## src/rtl/tag_mem_array.sv

```systemverilog
// Tag memory responder: three word banks (EPC, sensor1, sensor2) behind a
// precharge/sense/write handshake, with factory-clear sweep and protocol-error flagging.
module tag_mem_array #(
  parameter int                 DATA_W      = 16,
  parameter int                 ADDR_W      = 6,
  parameter int                 DEPTH       = 64,
  parameter int                 SENSE_LAT   = 1,
  parameter int                 ARM_TIMEOUT = 8,
  parameter logic [DATA_W-1:0]  CLEAR_VALUE = '0
) (
  input  logic              clk,
  input  logic              reset_n,
  input  logic              factory_reset,
  input  logic              PC_B,
  input  logic              SE,
  input  logic              WE,
  input  logic [2:0]        mem_sel,
  input  logic [ADDR_W-1:0] mem_address,
  input  logic [DATA_W-1:0] mem_data_in,
  output logic [DATA_W-1:0] mem_read_in,
  output logic              rd_valid,
  output logic              wr_done,
  output logic              acc_err,
  output logic              busy
);

  localparam int CNT_W = (SENSE_LAT > 1) ? $clog2(SENSE_LAT) : 1;
  localparam int TMR_W = (ARM_TIMEOUT > 1) ? $clog2(ARM_TIMEOUT) : 1;
  localparam logic [CNT_W-1:0]  CNT_INIT = CNT_W'(SENSE_LAT - 1);
  localparam logic [TMR_W-1:0]  TMR_LAST = TMR_W'(ARM_TIMEOUT - 1);
  localparam logic [ADDR_W-1:0] IDX_LAST = ADDR_W'(DEPTH - 1);

  typedef enum logic [2:0] {S_IDLE, S_PRE, S_ARMED, S_SENSE, S_HOLD, S_CLEAR} state_t;

  state_t              state_q, state_d;
  logic [2:0]          sel_q, sel_d;
  logic [ADDR_W-1:0]   addr_q, addr_d;
  logic [CNT_W-1:0]    cnt_q, cnt_d;
  logic [TMR_W-1:0]    tmr_q, tmr_d;
  logic [ADDR_W-1:0]   idx_q, idx_d;
  logic [DATA_W-1:0]   rdata_q, rdata_d;
  logic                rd_valid_q, rd_valid_d;
  logic                wr_done_q, wr_done_d;
  logic                acc_err_q, acc_err_d;
  logic                busy_q, busy_d;
  logic                wr_en, clr_en;
  logic [DATA_W-1:0]   rd_word;

  logic [DATA_W-1:0] bank_epc [DEPTH];
  logic [DATA_W-1:0] bank_s1  [DEPTH];
  logic [DATA_W-1:0] bank_s2  [DEPTH];

  function automatic logic req_ok(input logic [2:0] sel, input logic [ADDR_W-1:0] addr);
    return ((sel == 3'b001) || (sel == 3'b010) || (sel == 3'b100)) && (int'(addr) < DEPTH);
  endfunction

  always_comb begin
    if (sel_q[0])      rd_word = bank_epc[addr_q];
    else if (sel_q[1]) rd_word = bank_s1[addr_q];
    else               rd_word = bank_s2[addr_q];
  end

  always_comb begin
    state_d    = state_q;
    sel_d      = sel_q;
    addr_d     = addr_q;
    cnt_d      = cnt_q;
    tmr_d      = tmr_q;
    idx_d      = idx_q;
    rdata_d    = rdata_q;
    rd_valid_d = 1'b0;
    wr_done_d  = 1'b0;
    acc_err_d  = 1'b0;
    busy_d     = busy_q;
    wr_en      = 1'b0;
    clr_en     = 1'b0;
    if (factory_reset) begin
      state_d = S_CLEAR;
      idx_d   = '0;
      busy_d  = 1'b1;
    end else begin
      case (state_q)
        S_IDLE: begin
          if (!PC_B) begin
            sel_d   = mem_sel;
            addr_d  = mem_address;
            state_d = S_PRE;
          end else if (SE || WE) begin
            acc_err_d = 1'b1;
          end
        end
        S_PRE, S_ARMED: begin
          if (!PC_B) begin
            sel_d   = mem_sel;
            addr_d  = mem_address;
            state_d = S_PRE;
          end else if (!req_ok(sel_q, addr_q) || (SE && WE)) begin
            acc_err_d = 1'b1;
            state_d   = S_IDLE;
          end else if (WE) begin
            wr_en     = 1'b1;
            wr_done_d = 1'b1;
            state_d   = S_HOLD;
          end else if (SE) begin
            cnt_d   = CNT_INIT;
            state_d = S_SENSE;
          end else if (state_q == S_PRE) begin
            tmr_d   = '0;
            state_d = S_ARMED;
          end else if (tmr_q == TMR_LAST) begin
            acc_err_d = 1'b1;
            state_d   = S_IDLE;
          end else begin
            tmr_d = tmr_q + TMR_W'(1);
          end
        end
        S_SENSE: begin
          // Losing SE or seeing WE mid-sense aborts without touching the read register.
          if (WE || !SE) begin
            acc_err_d = 1'b1;
            state_d   = S_IDLE;
          end else if (cnt_q == '0) begin
            rdata_d    = rd_word;
            rd_valid_d = 1'b1;
            state_d    = S_HOLD;
          end else begin
            cnt_d = cnt_q - CNT_W'(1);
          end
        end
        S_HOLD: begin
          if (!PC_B) begin
            sel_d   = mem_sel;
            addr_d  = mem_address;
            state_d = S_PRE;
          end else if (!SE && !WE) begin
            state_d = S_IDLE;
          end
        end
        S_CLEAR: begin
          clr_en = 1'b1;
          if (idx_q == IDX_LAST) begin
            busy_d  = 1'b0;
            state_d = S_IDLE;
          end else begin
            idx_d = idx_q + ADDR_W'(1);
          end
        end
        default: state_d = S_IDLE;
      endcase
    end
  end

  always_ff @(posedge clk or negedge reset_n) begin
    if (!reset_n) begin
      state_q    <= S_IDLE;
      sel_q      <= '0;
      addr_q     <= '0;
      cnt_q      <= '0;
      tmr_q      <= '0;
      idx_q      <= '0;
      rdata_q    <= '0;
      rd_valid_q <= 1'b0;
      wr_done_q  <= 1'b0;
      acc_err_q  <= 1'b0;
      busy_q     <= 1'b0;
    end else begin
      state_q    <= state_d;
      sel_q      <= sel_d;
      addr_q     <= addr_d;
      cnt_q      <= cnt_d;
      tmr_q      <= tmr_d;
      idx_q      <= idx_d;
      rdata_q    <= rdata_d;
      rd_valid_q <= rd_valid_d;
      wr_done_q  <= wr_done_d;
      acc_err_q  <= acc_err_d;
      busy_q     <= busy_d;
    end
  end

  // Array storage has no reset; contents survive reset_n.
  always_ff @(posedge clk) begin
    if (clr_en) begin
      bank_epc[idx_q] <= CLEAR_VALUE;
      bank_s1[idx_q]  <= CLEAR_VALUE;
      bank_s2[idx_q]  <= CLEAR_VALUE;
    end else if (wr_en) begin
      if (sel_q[0]) bank_epc[addr_q] <= mem_data_in;
      if (sel_q[1]) bank_s1[addr_q]  <= mem_data_in;
      if (sel_q[2]) bank_s2[addr_q]  <= mem_data_in;
    end
  end

  assign mem_read_in = rdata_q;
  assign rd_valid    = rd_valid_q;
  assign wr_done     = wr_done_q;
  assign acc_err     = acc_err_q;
  assign busy        = busy_q;

endmodule

```

## config.mk

```make
export PLATFORM = ihp-sg13g2
export DESIGN_NAME = tag_mem_array
export DESIGN_NICKNAME = d
export VERILOG_FILES = /design/src/rtl/tag_mem_array.sv
export SDC_FILE = /design/constraint.sdc
export NUM_CORES = 2
export LEC_CHECK = 0
export BUFFER_PORTS_ARGS = -buffer_cell sg13g2_buf_2
export CAP_MARGIN = 40
export CORE_MARGIN = 20
export CORE_UTILIZATION = 60
export DETAILED_ROUTE_END_ITERATION = 16
export PLACE_DENSITY = 0.79
export SLEW_MARGIN = 10
export SYNTH_ARGS = -nofsm -noshare
export SYNTH_HDL_FRONTEND = slang
export SYNTH_SLANG_ARGS = --single-unit
```

## constraint.sdc

```tcl
create_clock -name clk -period 2.7 [get_ports clk]
set_input_delay 0.54 -clock clk [delete_from_list [all_inputs] [get_ports clk]]
set_output_delay 0.54 -clock clk [all_outputs]
set_load 0.01 [all_outputs]
```

==> flow_summary.yaml <==
floorplan:
  fp.coreArea_sq_um: 455400
  row_count: 178
  start_util: 0.6039
  io_pins: 51
  nWellTaps: 0
  dieArea_sq_um: 514100
  die_h_um: 717.0
  dieWidth_um: 717.0
synth:
  synth_seq_cells: 3113
  ys_types: 40
  ys_seq_area_frac: 0.5546
  synthCells: 9714
  synthesis.area_sq_um: 275000
  synth.avg_cell_area_sq_um: 28.31
  synth_warnings: 1
setup_path:
  crit_family: "buffers and inverters"
  end_kind: "flip-flop"
  cp.arrival_ns: 2.99
  critPathBufInv: 5
  crit_required_ns: 3.06
  cpMostUsedCell: "nand2_1"
  max_stage_delay_ns: 0.54
  cp-start-kind: "flip-flop"
  critPathKind: "flip-flop to flip-flop"
  cp_cell_sequence: "inv_1 > buf_1 > nand2_1 > o21ai_1 > buf_2 > nand2_1 > buf_8 > buf_16 > mux2_1"
  critPathMaxFanout: 8
  cp_slowest_cell: "nand2_1"
sta:
  slew_headroom: 0.7192
  drv_fanout: 1
  finalSetupViolations: 0
  drv_slew: 0
  worst_slew_pin_slew_ns: 0.7040
  setup_slack_ns: 0.07174
  hold_viol: 0
  max_freq_mhz: 380.5
  final.min_clock_period_ns: 2.628
  hold_ws_ns: 0.2521
  rsz0062_at_grt: "no"
  fin_crit_sh: 0.9734
  finalClockSkew_ns: 0.02988
clocking:
  clk_pin_slew_worst_paths_ns: 0.02
  cts-buffers-inserted: 471
  cts_buffer_depth: 4
  cts_tree: "built"
  htreeDepth: 6
  cts_root_buf: "buf_16"
  cts_setup_buffers: 0
  cts_sinks: 3113
  hold_buffers: 0
  clk_latency_ns: 0.50
power:
  p_leak_nw: 11140
  ir_drop_v: 0.007867
  power-per-cell-area_nw_per_um2: 414.7
finish:
  syn2layout_area_growth_pct: 15.14
  drive_gt1_frac: 0.1066
  fillCellCount: 17930
  final_util: 0.6953
  nNetsFinal: 13890
drt:
  wl_per_cell_um: 43.19
  firstDrtPassIters: 5
  first_iter_violations: 6215
  vias: 91010
  vias_per_cell: 6.559
  wl_um: 599400
  ant_nets: 0
  drc: 0
placed_design:
  io_buffers: 50
  post-place-ws_ns: -0.1362
  dp_hpwl_um: 461200
  gp_congestion: 0.5453
global_routing:
  antenna_found_initial: 7
  grt_usage: 0.1451
  first_global_vias: 96030
  grt_max_degree: 17
  overflow: 0
  grt_pass1_wl_um: 849600
hold_path:
  hold_path_class: "primary input to flip-flop"
run_status:
  status: "complete, but fails checks"
  violations: "fanout limit"
flow_run:
  drv_cap: 0
-- power by group --
group	switching, mW	internal [mW]
Combinational	12.7	15.5
Sequential	0.197	62.7
Clock	13.9	26.4
Total	26.8	105
-- what timing repair did --
item                       CTS  global route
pin swaps                    0             1
setup endpoints to repair  120            25
resized for setup            2             6
hold endpoints to repair     0             0
-- state kept, by name, summed over array words and instances (netlist names) --
signal       cells
sel_q            3
idx_q            6
bank_epc      1024
busy             1
addr_q           6
tmr_q            3
mem_read_in     16
bank_s1       1024
state_q          3
wr_done          1
rd_valid         1
acc_err          1
bank_s2       1024
-- stage by stage --
step	std cells	setup TNS, ns	power [mW]	cell area, sq um
3_5_place_dp	13380	-6.359	90.99	294300
6_report	13880	0	131.3	316600
5_1_grt	13870	0	133.5	316600
3_3_place_gp	13380	-8.875	90.87	294300
2_1_floorplan	12790	0	83.80	297300
4_1_cts	13870	0	130.6	316600
-- layer usage --
metal   vias to the layer above  track usage  wire length [um]
Metal1                    44040            -                 -
Metal2                    43940       0.3432            301000
Metal3                     2821       0.2312            260700
Metal4                      206      0.01282             31840
Metal5                        -     0.003783              5736
-- worst reg2reg max path: stages, from the launching register on --
cell	delay [ns]
dfrbpq_1	0.25
inv_1	0.31
buf_1	0.17
nand2_1	0.54
o21ai_1	0.29
buf_2	0.28
nand2_1	0.28
buf_8	0.17
buf_16	0.10
mux2_1	0.13
-- cells in the mapped netlist --
library cell,instances,area share
dfrbpq_1,3113,0.55
mux2_1,3211,0.21
xnor2_1,1,0.000053
nand2b_1,144,0.0048
buf_2,269,0.0089
o21ai_1,206,0.0068
or3_1,3,0.00014
a21o_1,20,0.00092
nand2_1,137,0.0036
a221oi_1,69,0.0036
inv_1,36,0.00071
a21oi_1,97,0.0032
nor2_2,35,0.0014
nor2_1,219,0.0058
nor2b_2,12,0.00055
buf_16,73,0.012
tiehi,1,0.000026
buf_8,417,0.036
and2_2,2,0.000079
buf_4,325,0.017
or4_1,6,0.00032
nor2b_1,33,0.0011
nand2_2,76,0.0030
and3_1,3,0.00014
nor4_1,15,0.00059
nor4_2,2,0.00016
nand4_1,19,0.00075
inv_2,2,0.000053
nand3_1,48,0.0016
mux4_1,787,0.11
nor3_1,36,0.0012
buf_1,97,0.0026
nand2b_2,3,0.00016
a21oi_2,15,0.00079
and2_1,82,0.0027
xor2_1,3,0.00016
and4_1,1,0.000053
nand3b_1,4,0.00018
a22oi_1,77,0.0030
or2_1,15,0.00049
-- cell usage in the layout (no fill, tap or decap), drive strengths merged, types with 20 or more instances in the layout --
cell / Yosys / layout
nor2b: 45 / 45
nand3: 48 / 48
mux2: 3211 / 3211
nand2: 213 / 213
nor2: 254 / 254
nor3: 36 / 36
dfrbpq: 3113 / 3113
buf: 1181 / 2267
a22oi: 77 / 77
a21o: 20 / 20
o21ai: 206 / 206
nand2b: 147 / 147
mux4: 787 / 787
a21oi: 112 / 112
inv: 38 / 39
tiehi: 1 / 3072
a221oi: 69 / 69
and2: 84 / 84
-- final cells by class --
cell class	count	area (sq um)	area share
antenna	4	21.77	0.00006877
inverter	38	210.5	0.0006647
multi-input combinational	5381	101300	0.3199
clock buffer	490	22230	0.07020
sequential	3113	152500	0.4817
clock inverter	1	5.443	0.00001719
timing repair buffer	1777	18080	0.05709
tie	3072	22300	0.07042
-- final timing paths --
kind	end	cells after the start	from	slack (ns)
max reg2reg	bank_epc[10][15]	9	addr_q[4]	0.07
min	addr_q[1]	2	mem_address[1]	0.25
max	bank_epc[10][15]	9	addr_q[4]	0.07
max in group asynchronous	addr_q[4]	3	reset_n	1.50
min in group asynchronous	rd_valid	1	reset_n	0.37
min reg2reg	mem_read_in[7]	2	mem_read_in[7]	0.31
-- cell families (layout without fill, tap and decap cells) --
kind of cell | count (synthesis) | after routing | share of synthesized area
buf+inv | 1219 | 2306 | 0.07716
simple gates | 895 | 895 | 0.02873
mux | 3998 | 3998 | 0.3209
xor+xnor | 4 | 4 | 0.0002111
compound gates | 484 | 484 | 0.01839
other cells | 1 | 3076 | 0.00002639
flops | 3113 | 3113 | 0.5546
No activity file was read; power rests on OpenSTA's default activity.
